## src/rtl/shifter_sequencer.sv

```systemverilog
// Multi-cycle barrel-shifter replacement: decodes the shifter operand of an
// instruction word and produces it by stepping one bit per cycle.
module shifter_sequencer (
  input  logic        clk,
  input  logic        clr,
  input  logic        start,
  input  logic [31:0] instruction,
  input  logic [31:0] Rm,
  input  logic [31:0] Rs,
  input  logic        c_in,
  output logic [31:0] out,
  output logic        carry_out,
  output logic        busy,
  output logic        done
);

  localparam int unsigned DW = 32;
  localparam int unsigned CW = 6;

  typedef enum logic [1:0] {IDLE, SHIFT, DONE} state_t;
  typedef enum logic [2:0] {OP_LSL, OP_LSR, OP_ASR, OP_ROR, OP_RRX} op_t;

  state_t         state_q, state_d;
  op_t            op_q, op_d, dec_op, type_op;
  logic [CW-1:0]  cnt_q, cnt_d, dec_count;
  logic [DW-1:0]  dec_operand, step_out, out_d;
  logic           cin_q, cin_d, step_carry, carry_d, busy_d, done_d;
  logic [4:0]     imm5;
  logic           reg_form;
  logic           unused_bits;

  assign unused_bits = ^{instruction[31:28], instruction[24], Rs[31:8]};
  assign imm5        = instruction[11:7];
  assign reg_form    = (instruction[27:25] == 3'b000) && instruction[4];

  always_comb begin : type_map
    case (instruction[6:5])
      2'b01:   type_op = OP_LSR;
      2'b10:   type_op = OP_ASR;
      2'b11:   type_op = OP_ROR;
      default: type_op = OP_LSL;
    endcase
  end

  // Operand, step count and step kind chosen from the instruction class.
  always_comb begin : decode
    dec_operand = '0;
    dec_count   = '0;
    dec_op      = OP_LSL;
    case (instruction[27:25])
      3'b001: begin
        dec_operand = {24'd0, instruction[7:0]};
        dec_count   = CW'({instruction[11:8], 1'b0});
        dec_op      = OP_ROR;
      end
      3'b000, 3'b011: begin
        dec_operand = Rm;
        dec_op      = type_op;
        if (reg_form) begin
          if (Rs[7:0] == 8'd0) begin
            dec_count = '0;
          end else begin
            case (instruction[6:5])
              2'b10:   dec_count = (Rs[7:0] > 8'd32) ? CW'(32) : CW'(Rs[7:0]);
              2'b11:   dec_count = (Rs[4:0] == 5'd0) ? CW'(32) : CW'(Rs[4:0]);
              default: dec_count = (Rs[7:0] > 8'd33) ? CW'(33) : CW'(Rs[7:0]);
            endcase
          end
        end else if (imm5 != 5'd0) begin
          dec_count = CW'(imm5);
        end else begin
          case (instruction[6:5])
            2'b00:   dec_count = '0;
            2'b11: begin
              dec_op    = OP_RRX;
              dec_count = CW'(1);
            end
            default: dec_count = CW'(32);
          endcase
        end
      end
      3'b010:  dec_operand = {20'd0, instruction[11:0]};
      3'b101:  dec_operand = {{6{instruction[23]}}, instruction[23:0], 2'b00};
      default: dec_operand = '0;
    endcase
  end

  // One single-bit step of the latched shift kind.
  always_comb begin : step
    step_out   = out;
    step_carry = carry_out;
    case (op_q)
      OP_LSL:  {step_carry, step_out} = {out, 1'b0};
      OP_LSR:  {step_out, step_carry} = {1'b0, out};
      OP_ASR:  {step_out, step_carry} = {out[DW-1], out};
      OP_ROR:  {step_out, step_carry} = {out[0], out};
      OP_RRX:  {step_out, step_carry} = {cin_q, out};
      default: ;
    endcase
  end

  always_comb begin : next_state
    state_d = state_q;
    op_d    = op_q;
    cnt_d   = cnt_q;
    cin_d   = cin_q;
    out_d   = out;
    carry_d = carry_out;
    case (state_q)
      IDLE: begin
        if (start) begin
          out_d   = dec_operand;
          carry_d = c_in;
          cnt_d   = dec_count;
          op_d    = dec_op;
          cin_d   = c_in;
          state_d = (dec_count == '0) ? DONE : SHIFT;
        end
      end
      SHIFT: begin
        out_d   = step_out;
        carry_d = step_carry;
        cnt_d   = cnt_q - CW'(1);
        if (cnt_q == CW'(1)) state_d = DONE;
      end
      DONE:    state_d = IDLE;
      default: state_d = IDLE;
    endcase
    busy_d = (state_d != IDLE);
    done_d = (state_d == DONE);
  end

  always_ff @(posedge clk or negedge clr) begin : regs
    if (!clr) begin
      state_q   <= IDLE;
      op_q      <= OP_LSL;
      cnt_q     <= '0;
      cin_q     <= 1'b0;
      out       <= '0;
      carry_out <= 1'b0;
      busy      <= 1'b0;
      done      <= 1'b0;
    end else begin
      state_q   <= state_d;
      op_q      <= op_d;
      cnt_q     <= cnt_d;
      cin_q     <= cin_d;
      out       <= out_d;
      carry_out <= carry_d;
      busy      <= busy_d;
      done      <= done_d;
    end
  end

endmodule

```

## config.mk

```make
export PLATFORM = asap7
export DESIGN_NAME = shifter_sequencer
export DESIGN_NICKNAME = d
export VERILOG_FILES = /design/src/rtl/shifter_sequencer.sv
export SDC_FILE = /design/constraint.sdc
export NUM_CORES = 1
export LEC_CHECK = 0
export BUFFER_PORTS_ARGS = -buffer_cell BUFx2_ASAP7_75t_R
export CAP_MARGIN = 0
export CORE_ASPECT_RATIO = 0.6
export CORE_MARGIN = 0.5
export CORE_UTILIZATION = 47
export CORNER = WC
export CTS_BUF_LIST = BUFx4_ASAP7_75t_R BUFx8_ASAP7_75t_R BUFx16f_ASAP7_75t_R
export DETAILED_ROUTE_END_ITERATION = 8
export GPL_TIMING_DRIVEN = 0
export PLACE_DENSITY = 0.78
export SETUP_SLACK_MARGIN = 15.0
export SLEW_MARGIN = 10
export SYNTH_ARGS = -nofsm -noshare
export SYNTH_HDL_FRONTEND = slang
export SYNTH_SLANG_ARGS = --single-unit
export TNS_END_PERCENT = 100
```

## constraint.sdc

```tcl
# times in ps, capacitances in fF
create_clock -name clk -period 470 [get_ports clk]
set_input_delay 70.5 -clock clk [delete_from_list [all_inputs] [get_ports clk]]
set_output_delay 70.5 -clock clk [all_outputs]
set_load 10 [all_outputs]
```

==> results of run 1 <==
## layout make-up
class	count	area [µm²]	share of cell area, %
plain buffers	30	2.26	3.55
multi-input cells	278	29.4	46.3
clock buffers	6	0.612	0.963
flip-flops and latches	46	17.4	27.4
inverters	46	2.04	3.21
tie cells	46	2.01	3.16
clock inverters	2	0.160	0.252
well taps	58	1.69	2.66
repair buffers	109	7.96	12.5
## worst reg2reg max path: cells and delay by family, from the launching register on
family                    cells  stage delay (ps)
AOI/OAI and AO/OA             3               98
xor gates and xnor gates      1               80
buffers and inverters         1               56
DFF                           1              113
and+or+nand+nor               2               70
## cell families after synthesis
| logic type | synth area share [%] |
|---|---|
| AO/OA/AOI/OAI | 38.1 |
| AND/OR/NAND/NOR | 18.1 |
| buffers and inverters | 8.26 |
| flip-flops | 34.2 |
| XOR/XNOR | 1.26 |
| other | 0.0857 |
## power by group
group          leakage [nW]  internal [mW]  switching, mW  total, mW
combinational           482          0.265          0.361      0.626
sequential              104          0.150         0.0384      0.188
clock                  12.4         0.0197         0.0314     0.0511
## placed cells by master (no fill, tap or decap)
cell type,count
AO221x1,32
OAI21x1,11
OA211x2,31
BUFx4,6
XNOR2x2,2
AOI21x1,6
OR2x2,6
NOR3x1,1
AND3x2,1
INVx2,2
NOR2x1,11
AND4x1,3
AND3x1,8
INVx3,1
AO32x1,8
AO222x2,3
DFFASRHQNx1,46
AND2x2,17
AO22x1,1
TIEHIx1,46
OAI22x1,2
XOR2x2,2
BUFx3,6
BUFx2,133
OR5x1,2
NAND2x2,2
INVx1,44
INVx4,1
NAND3x1,1
NAND2x1,38
OR3x2,1
OR4x1,4
OR3x1,7
AO21x1,47
OA21x2,31
## repair_timing
item / in CTS / in global routing
gates resized for setup: 1 / 6
setup endpoints to repair: 31 / 32
endpoints found under the hold margin: 0 / 0
setup buffers: 3 / 2
## worst max path at each step
stage                                end
finish               out[22]$_DFFE_PN0P_
global route         out[22]$_DFFE_PN0P_
CTS                  out[11]$_DFFE_PN0P_
detailed placement  state_q[0]$_DFF_PN0_
global placement    state_q[0]$_DFF_PN0_
floorplan           state_q[0]$_DFF_PN0_
## through the flow
| stage | instances | setup TNS [ps] |
|---|---|---|
| 2_1_floorplan | 446 | 0 |
| 3_3_place_gp | 608 | -216 |
| 3_5_place_dp | 608 | -379 |
| 4_1_cts | 619 | 0 |
| 5_1_grt | 621 | 0 |
| 6_report | 621 | 0 |
## state kept, by name, indices dropped and copies added (netlist names)
signal	cells
busy	1
carry_out	1
cin_q	1
cnt_q	6
done	1
op_q	3
out	32
state_q	1
## routing by layer
metal / wire length (µm) / global-route usage, %
M7: 0 / 0
M6: 0 / 0
M5: 30 / 2.29
M4: 207 / 3.79
M3: 558 / 21.9
M2: 548 / 33.6
==> run summary, run 1 <==
Synth Warn # - 1
Clock Sinks - 46
Critical Path Start Type - flip-flop
Seq cells post-synth - 46
Data required, critical path - 527 ps
Yosys cell types - 30
first-pass GRT wire length - 2.08 mm
I/O Buffers - 104
Worst path depth - 7
vias per cell - 7.72
Total Die Area - 131 µm²
Yosys top cell by area - DFFASRHQNx1
WL/cell - 2.17 µm
final hold violation count - 0
CP Launch Point - op_q[0]$_DFFE_PN0P_
Post-Route WL - 1.35 mm
hold buffer count at cts - 0
Worst VDD drop - 0.00384 V
Bufs and invs on worst path - 1
vias in the first global route - 4261
r2r worst-path depth - 7
Worst-Margin Slew - 227 ps
IO Pins - 135
top post-synthesis cells by count - AO21x1 (47), DFFASRHQNx1 (46), INVx1 (46), NAND2x1 (40), AO221x1 (32)
DRT Pass-1 Iters - 4
clk slew on worst S/H paths - 42 ps
CTS tree - built
P per Cell Area - 13600 nW/µm²
minimum hold slack - 14.2 ps
Synth top area share - 34.2%
dominant cell by count in the synthesized netlist - AO21x1
dominant synthesized flop cell - DFFASRHQNx1
final RePlAce weighted congestion - 0.601
WP data arrival - 501 ps
final worst slack - 26.9 ps
CP max stage cell - DFFASRHQNx1
Layout Skew - 6.34 ps
Syn Std Cell Area - 51.0 µm²
die height - 9.07 µm
GRT Util Overall - 12.6%
unrepaired setup endpoints after global routing - false
final core area utilization - 60.7%
slack of the worst reg-to-reg path - 27 ps
largest net degree at the start of global routing - 47
R2R Path Start - op_q[0]$_DFFE_PN0P_
core area - 105 µm²
clock latency on the worst-skew pair - 85 ps
chip width - 14.5 µm
Crit path largest cell delay - 113 ps
Num CTS Buffers - 5
RR Endpoint - out[22]$_DFFE_PN0P_
Synth area leaders - DFFASRHQNx1 (34%), AO221x1 (9.1%), AO21x1 (8.1%)
Max-Cap Viols - 0
row count - 29
Final #Nets - 662
crit-path cells - NAND2x2, XNOR2x2, BUFx3, NAND2x1, OA21x2, OA211x2, AO21x1
Synth async-reset ratio - 100%
H-tree levels - 2
worst slack, placed - -44.5 ps
worst relative slew slack - 29.2%
sequential area share after synthesis - 34.2%
Critical Path Sink Type - flip-flop
Area after DPL - 62.3 µm²
fillers - 611
Initial DRC Count - 152
Initial Util - 48.7%
worst-path fanout max - 10
status - finished, final reports clean
total power - 0.865 mW
CTS Buffer Depth - 2
fin crit share - 94.3%
ant diodes - 0
Finish-stage setup viols - 0
Max Freq - 2.26 GHz
Post-Syn Area per Cell - 0.127 µm²
routed via count - 4792
root buffer cell - BUFx4
critical path type - reg2reg
Post-DP HPWL - 1.04 mm
finished layout cell area - 63.6 µm²
worst hold path type - in2async
Slew Limit Fails - 0
Post-DRT Antenna Nets - 0
area grow syn2layout - 24.7%
cell family with most CP delay - flip-flops
Lkg Pwr - 598 nW
share of post-route cells with drive strength above 1 - 43.5%
Post-route DRC - 0
GRT overflow - 0
Final min period - 443 ps
Cells after Synth - 401
(Power assumes the default switching activity.)
==> run 2, diff against run 1 <==
BUFFER_PORTS_ARGS = not set   (was -buffer_cell BUFx2_ASAP7_75t_R)
CORE_UTILIZATION = 30   (was 47)
DONT_BUFFER_PORTS = 1   (was not set)
PLACE_DENSITY = not set   (was 0.78)
clock period = 460 ps   (was 470 ps; I/O delays follow)
==> run summary, run 2 (same netlist as run 1, synthesis figures left out) <==
WL/cell - 2.73 µm (was 2.17 µm)
Data required, critical path - 518 ps (was 527 ps)
Initial Util - 30.4% (was 48.7%)
Finish-stage setup viols - 0 (unchanged)
Final #Nets - 563 (was 662)
slack of the worst reg-to-reg path - 21 ps (was 27 ps)
GRT overflow - 0 (unchanged)
r2r worst-path depth - 7 (unchanged)
M3 WL - 552 µm (was 558 µm)
clock network power share - 7.3% (was 5.9%)
Post-DRT Antenna Nets - 0 (unchanged)
worst-path fanout max - 10 (unchanged)
fin crit share - 95.5% (was 94.3%)
Sw Ratio - 49.9% (was 49.8%)
GRT Util Overall - 8.95% (was 12.6%)
I/O Buffers - 0 (was 104)
Total Die Area - 198 µm² (was 131 µm²)
status - finished, final reports clean (unchanged)
power share of the sequential group - 22.4% (was 21.8%)
row count - 37 (was 29)
final core area utilization - 34.1% (was 60.7%)
Post-route DRC - 0 (unchanged)
Final min period - 439 ps (was 443 ps)
Clock Sinks - 46 (unchanged)
R2R Path Start - op_q[0]$_DFFE_PN0P_ (unchanged)
RR Endpoint - out[12]$_DFFE_PN0P_ (was out[22]$_DFFE_PN0P_)
Largest register FFs - 32 (unchanged)
DRT Pass-1 Iters - 4 (unchanged)
area grow syn2layout - 12.3% (was 24.7%)
Top Registers - out: 32 flops, cnt_q: 6 flops, op_q: 3 flops (unchanged)
ant diodes - 0 (unchanged)
Switch Pwr - 0.428 mW (was 0.430 mW)
P per Cell Area - 15000 nW/µm² (was 13600 nW/µm²)
Post-DP HPWL - 1.13 mm (was 1.04 mm)
most common cell after layout, fill and taps aside - AO21x1 (was BUFx2)
routed via count - 4547 (was 4792)
vias per cell - 8.45 (was 7.72)
min-delay src - c_in
Min-Delay Path Depth - 2
Max Freq - 2.28 GHz (was 2.26 GHz)
Slew Limit Fails - 0 (unchanged)
critical path type - reg2reg (unchanged)
unrepaired setup endpoints after global routing - true (was false)
Layout Skew - 5.12 ps (was 6.34 ps)
Comb power frac - 70.3% (was 72.3%)
root buffer cell - BUFx4 (unchanged)
Critical Path Start Type - flip-flop (unchanged)
Worst-Margin Slew - 188 ps (was 227 ps)
Max-Cap Viols - 0 (unchanged)
Post-Route WL - 1.47 mm (was 1.35 mm)
Num CTS Buffers - 5 (unchanged)
CTS tree - built (unchanged)
CTS Buffer Depth - 2 (unchanged)
Critical Path Sink Type - flip-flop (unchanged)
wire length on M2 - 636 µm (was 548 µm)
placed insts - 520 (was 608)
Biggest register - out (unchanged)
final hold violation count - 0 (unchanged)
clk slew on worst S/H paths - 40 ps (was 42 ps)
WP data arrival - 497 ps (was 501 ps)
vias in the first global route - 3817 (was 4261)
first-pass GRT wire length - 2.18 mm (was 2.08 mm)
core area - 168 µm² (was 105 µm²)
most frequent cells in the layout - AO21x1 (47), INVx1 (46), DFFASRHQNx1 (46), TIEHIx1 (46), NAND2x1 (38) (was BUFx2 (133), AO21x1 (47), DFFASRHQNx1 (46), TIEHIx1 (46), INVx1 (44))
worst relative slew slack - 41.3% (was 29.2%)
die height - 11.1 µm (was 9.07 µm)
IO Pins - 135 (unchanged)
Initial DRC Count - 168 (was 152)
setup_tns - 0 ps (unchanged)
hold path endpoint - cin_q$_DFFE_PN0P_
internal power - 0.428 mW (was 0.434 mW)
share of post-route cells with drive strength above 1 - 31.0% (was 43.5%)
fin cells - 538 (was 621)
Lkg Pwr - 507 nW (was 598 nW)
WL M4 - 228 µm (was 207 µm)
H-tree levels - 2 (unchanged)
chip width - 17.8 µm (was 14.5 µm)
worst hold path type - in2reg (was in2async)
final RePlAce weighted congestion - 0.584 (was 0.601)
largest net degree at the start of global routing - 47 (unchanged)
minimum hold slack - 10.3 ps (was 14.2 ps)
clock latency on the worst-skew pair - 83 ps (was 85 ps)
Worst VDD drop - 0.00312 V (was 0.00384 V)
run 2: cell types whose count changed in the layout (fill, tap and decap cells not counted), sizes merged:
cell and change:
BUF -97, INV -2
run 2: worst max-delay path, stage by stage (launching register included):
cell	delay [ps]
DFFASRHQNx1	115
NAND2x2	44
XNOR2x2	74
BUFx3	52
NAND2x1	28
OA21x2	36
OA211x2	38
AO21x1	24
run 2: power groups by stage:
stage / combinational, mW / clock [mW] / sequential, mW
floorplan: 0.525 / 0 / 0.191
detailed placement: 0.581 / 0 / 0.197
finish: 0.602 / 0.0628 / 0.192
global placement: 0.578 / 0 / 0.196
global route: 0.627 / 0.0658 / 0.195
CTS: 0.598 / 0.0630 / 0.192
run 2: layer usage:
layer	up-vias	share of wire [%]	track usage, %
M1	1537	-	-
M2	2523	43	24.5
M3	434	38	13.4
M4	53	16	4.34
M5	0	3.6	2.22
M6	0	0	0
M7	-	0	0
run 2: what timing repair did:
| action | CTS | global route |
|---|---|---|
| pin swaps | 1 | 1 |
| hold buffers | 3 | 0 |
| setup endpoints to repair | 34 | 14 |
| setup buffers | 6 | 1 |
| endpoints found under the hold margin | 47 | 0 |
run 2: cell type report:
cell class	count	area, µm²
fillers	844	110
multi-input cells	278	29.4
flip-flops and latches	46	17.4
plain buffers	30	2.27
well taps	74	2.16
inverters	46	2.01
tie cells	46	2.01
clock buffers	8	1.04
repair buffers	10	0.919
run 2: per-stage QoR:
stage / cell area, µm² / setup slack, ps / power [mW]
2_1_floorplan: 53.1 / -6.08 / 0.715
3_3_place_gp: 55.2 / -22.9 / 0.774
3_5_place_dp: 55.2 / -23.4 / 0.778
4_1_cts: 57.2 / 20.4 / 0.853
5_1_grt: 57.3 / 13.4 / 0.887
6_report: 57.3 / 20.6 / 0.857
run 2: how the worst max path moves through the flow:
stage	start	to	cells after the start
3_3_place_gp	Rs[4]	state_q[0]$_DFF_PN0_	7
5_1_grt	op_q[0]$_DFFE_PN0P_	out[23]$_DFFE_PN0P_	7
2_1_floorplan	Rs[4]	state_q[0]$_DFF_PN0_	7
4_1_cts	state_q[0]$_DFF_PN0_	out[30]$_DFFE_PN0P_	7
6_report	op_q[0]$_DFFE_PN0P_	out[12]$_DFFE_PN0P_	7
3_5_place_dp	Rs[4]	state_q[0]$_DFF_PN0_	7
==> run 3, diff against run 2 <==
PLACE_DENSITY = 0.48   (was not set)
==> run summary, run 3 (same netlist as run 1, synthesis figures left out) <==
worst relative slew slack - 39.9% (was 41.3%)
Max-Cap Viols - 0 (unchanged)
Crit path largest cell delay - 109 ps (was 115 ps)
Lkg Pwr - 502 nW (was 507 nW)
final RePlAce weighted congestion - 0.553 (was 0.584)
root buffer cell - BUFx4 (unchanged)
most common cell after layout, fill and taps aside - AO21x1 (unchanged)
DRT Pass-1 Iters - 5 (was 4)
vias per cell - 8.22 (was 8.45)
Worst-Margin Slew - 192 ps (was 188 ps)
unrepaired setup endpoints after global routing - false (was true)
setup_tns - 0 ps (unchanged)
crit-path cells - INVx2, AND2x2, BUFx2, BUFx3, OA211x2, AO221x1, OAI21x1 (was NAND2x2, XNOR2x2, BUFx3, NAND2x1, OA21x2, OA211x2, AO21x1)
routed via count - 4422 (was 4547)
Top Registers - out: 32 flops, cnt_q: 6 flops, op_q: 3 flops (unchanged)
die height - 11.1 µm (unchanged)
fin crit share - 94.2% (was 95.5%)
GRT overflow - 0 (unchanged)
Finish-stage setup viols - 0 (unchanged)
clk slew on worst S/H paths - 39 ps (was 40 ps)
total power - 0.848 mW (was 0.857 mW)
clock latency on the worst-skew pair - 85 ps (was 83 ps)
Worst path depth - 7 (unchanged)
Num CTS Buffers - 5 (unchanged)
Critical Path Start Type - flip-flop (unchanged)
critical path type - reg2reg (unchanged)
row count - 37 (unchanged)
core area - 168 µm² (unchanged)
Final min period - 433 ps (was 439 ps)
share of post-route cells with drive strength above 1 - 31.5% (was 31.0%)
Post-DRT Antenna Nets - 0 (unchanged)
Worst VDD drop - 0.00272 V (was 0.00312 V)
Clock Sinks - 46 (unchanged)
CTS tree - built (unchanged)
GRT Util Overall - 9.14% (was 8.95%)
Initial DRC Count - 161 (was 168)
first-pass GRT wire length - 2.20 mm (was 2.18 mm)
power share of the sequential group - 22.6% (was 22.4%)
Multi-input gate area - 29.4 µm² (unchanged)
Critical Path Sink Type - flip-flop (unchanged)
CTS Buffer Depth - 2 (unchanged)
area grow syn2layout - 11.9% (was 12.3%)
Initial Util - 30.4% (unchanged)
IO Pins - 135 (unchanged)
Post-route DRC - 0 (unchanged)
I/O Buffers - 0 (unchanged)
worst hold path type - in2async (was in2reg)
H-tree levels - 2 (unchanged)
Post-Route WL - 1.49 mm (was 1.47 mm)
chip width - 17.8 µm (unchanged)
Bufs and invs on worst path - 3 (was 1)
most frequent cells in the layout - AO21x1 (47), DFFASRHQNx1 (46), TIEHIx1 (46) (was AO21x1 (47), INVx1 (46), DFFASRHQNx1 (46), TIEHIx1 (46), NAND2x1 (38))
Max Freq - 2.31 GHz (was 2.28 GHz)
Slew Limit Fails - 0 (unchanged)
cell family with most CP delay - compound AO/OA/AOI/OAI gates (was flip-flops)
CP max stage cell - DFFASRHQNx1 (unchanged)
P per Cell Area - 14900 nW/µm² (was 15000 nW/µm²)
vias in the first global route - 3826 (was 3817)
ant diodes - 0 (unchanged)
storage element area - 17.4 µm² (unchanged)
clock network power share - 6.5% (was 7.3%)
WL/cell - 2.77 µm (was 2.73 µm)
largest net degree at the start of global routing - 47 (unchanged)
WP data arrival - 487 ps (was 497 ps)
final hold violation count - 0 (unchanged)
Largest register FFs - 32 (unchanged)
Post-DP HPWL - 1.16 mm (was 1.13 mm)
internal power - 0.419 mW (was 0.428 mW)
Biggest register - out (unchanged)
r2r worst-path depth - 7 (unchanged)
Sw Ratio - 50.5% (was 49.9%)
status - finished, final reports clean (unchanged)
Layout Skew - 5.51 ps (was 5.12 ps)
fillers - 862 (was 844)
Comb power frac - 70.9% (was 70.3%)
worst-path fanout max - 10 (unchanged)
Data required, critical path - 514 ps (was 518 ps)
Final #Nets - 563 (unchanged)
Total Die Area - 198 µm² (unchanged)
Switch Pwr - 0.428 mW (about the same)
-- run 3: cell types whose count changed in the layout (fill, tap and decap cells not counted), sizes merged --
cell	before	now
INV	46	47
BUF	48	47
-- run 3: power by group through the flow --
stage | clock (mW) | combinational (mW) | sequential, mW
final | 0.0552 | 0.601 | 0.192
after global routing | 0.0587 | 0.627 | 0.195
after CTS | 0.0559 | 0.597 | 0.192
after detailed placement | 0 | 0.584 | 0.197
after global placement | 0 | 0.583 | 0.196
after floorplan | 0 | 0.525 | 0.191
-- run 3: worst register-to-register path: cells and delay by family, from the launching register on --
kind	cells	stage delay, ps
compound gates	3	130
buf+inv	3	124
flops	1	109
simple gates	1	40
-- run 3: per-stage QoR --
stage | instance area [µm²] | util [%] | hold WS (ps) | setup slack (ps) | cells
5_1_grt | 57.1 | 34.0 | 7.75 | 13.6 | 538
3_5_place_dp | 55.2 | 32.9 | 42.5 | -24.6 | 520
6_report | 57.1 | 34.0 | 9.73 | 26.7 | 538
4_1_cts | 56.9 | 33.9 | 7.99 | 18.2 | 536
2_1_floorplan | 53.1 | - | 40.8 | -6.08 | 446
3_3_place_gp | 55.2 | 32.9 | 42.7 | -25.8 | 520
-- run 3: what timing repair did --
action	in CTS	in global routing
endpoints found under the setup margin	34	25
hold buffers	3	0
setup buffers	5	2
hold endpoints to repair	47	0
pin swaps	1	1
-- run 3: area by class of cell --
cell class	instances	area share, %
Tap cell	74	3.78
Tie cell	46	3.52
Clock buffer	7	1.38
Buffer	30	4.09
Multi-Input combinational cell	278	51.6
Clock inverter	1	0.102
Inverter	46	3.58
Sequential cell	46	30.5
Timing Repair Buffer	10	1.46
-- run 3: path summary, 6_finish.rpt --
kind                                      startpoint                    end  slack (ps)
min in group clk                                c_in  carry_out$_DFFE_PN0P_          10
worst max-delay path            state_q[0]$_DFF_PN0_    out[31]$_DFFE_PN0P_          27
max in group asynchronous                        clr    op_q[2]$_DFFE_PN0P_         408
worst min register to register   out[25]$_DFFE_PN0P_    out[25]$_DFFE_PN0P_          88
worst min-delay path                             clr    out[21]$_DFFE_PN0P_          10
worst max register to register  state_q[0]$_DFF_PN0_    out[31]$_DFFE_PN0P_          27
-- run 3: routing by layer --
layer	wire, µm	track usage [%]	vias up	part of all wire (%)
M2	693	24.9	2462	46
M5	44	2.05	0	3.0
M7	0	0	-	0
M3	533	13.2	366	36
M1	-	-	1537	-
M4	220	5.37	57	15
M6	0	0	0	0
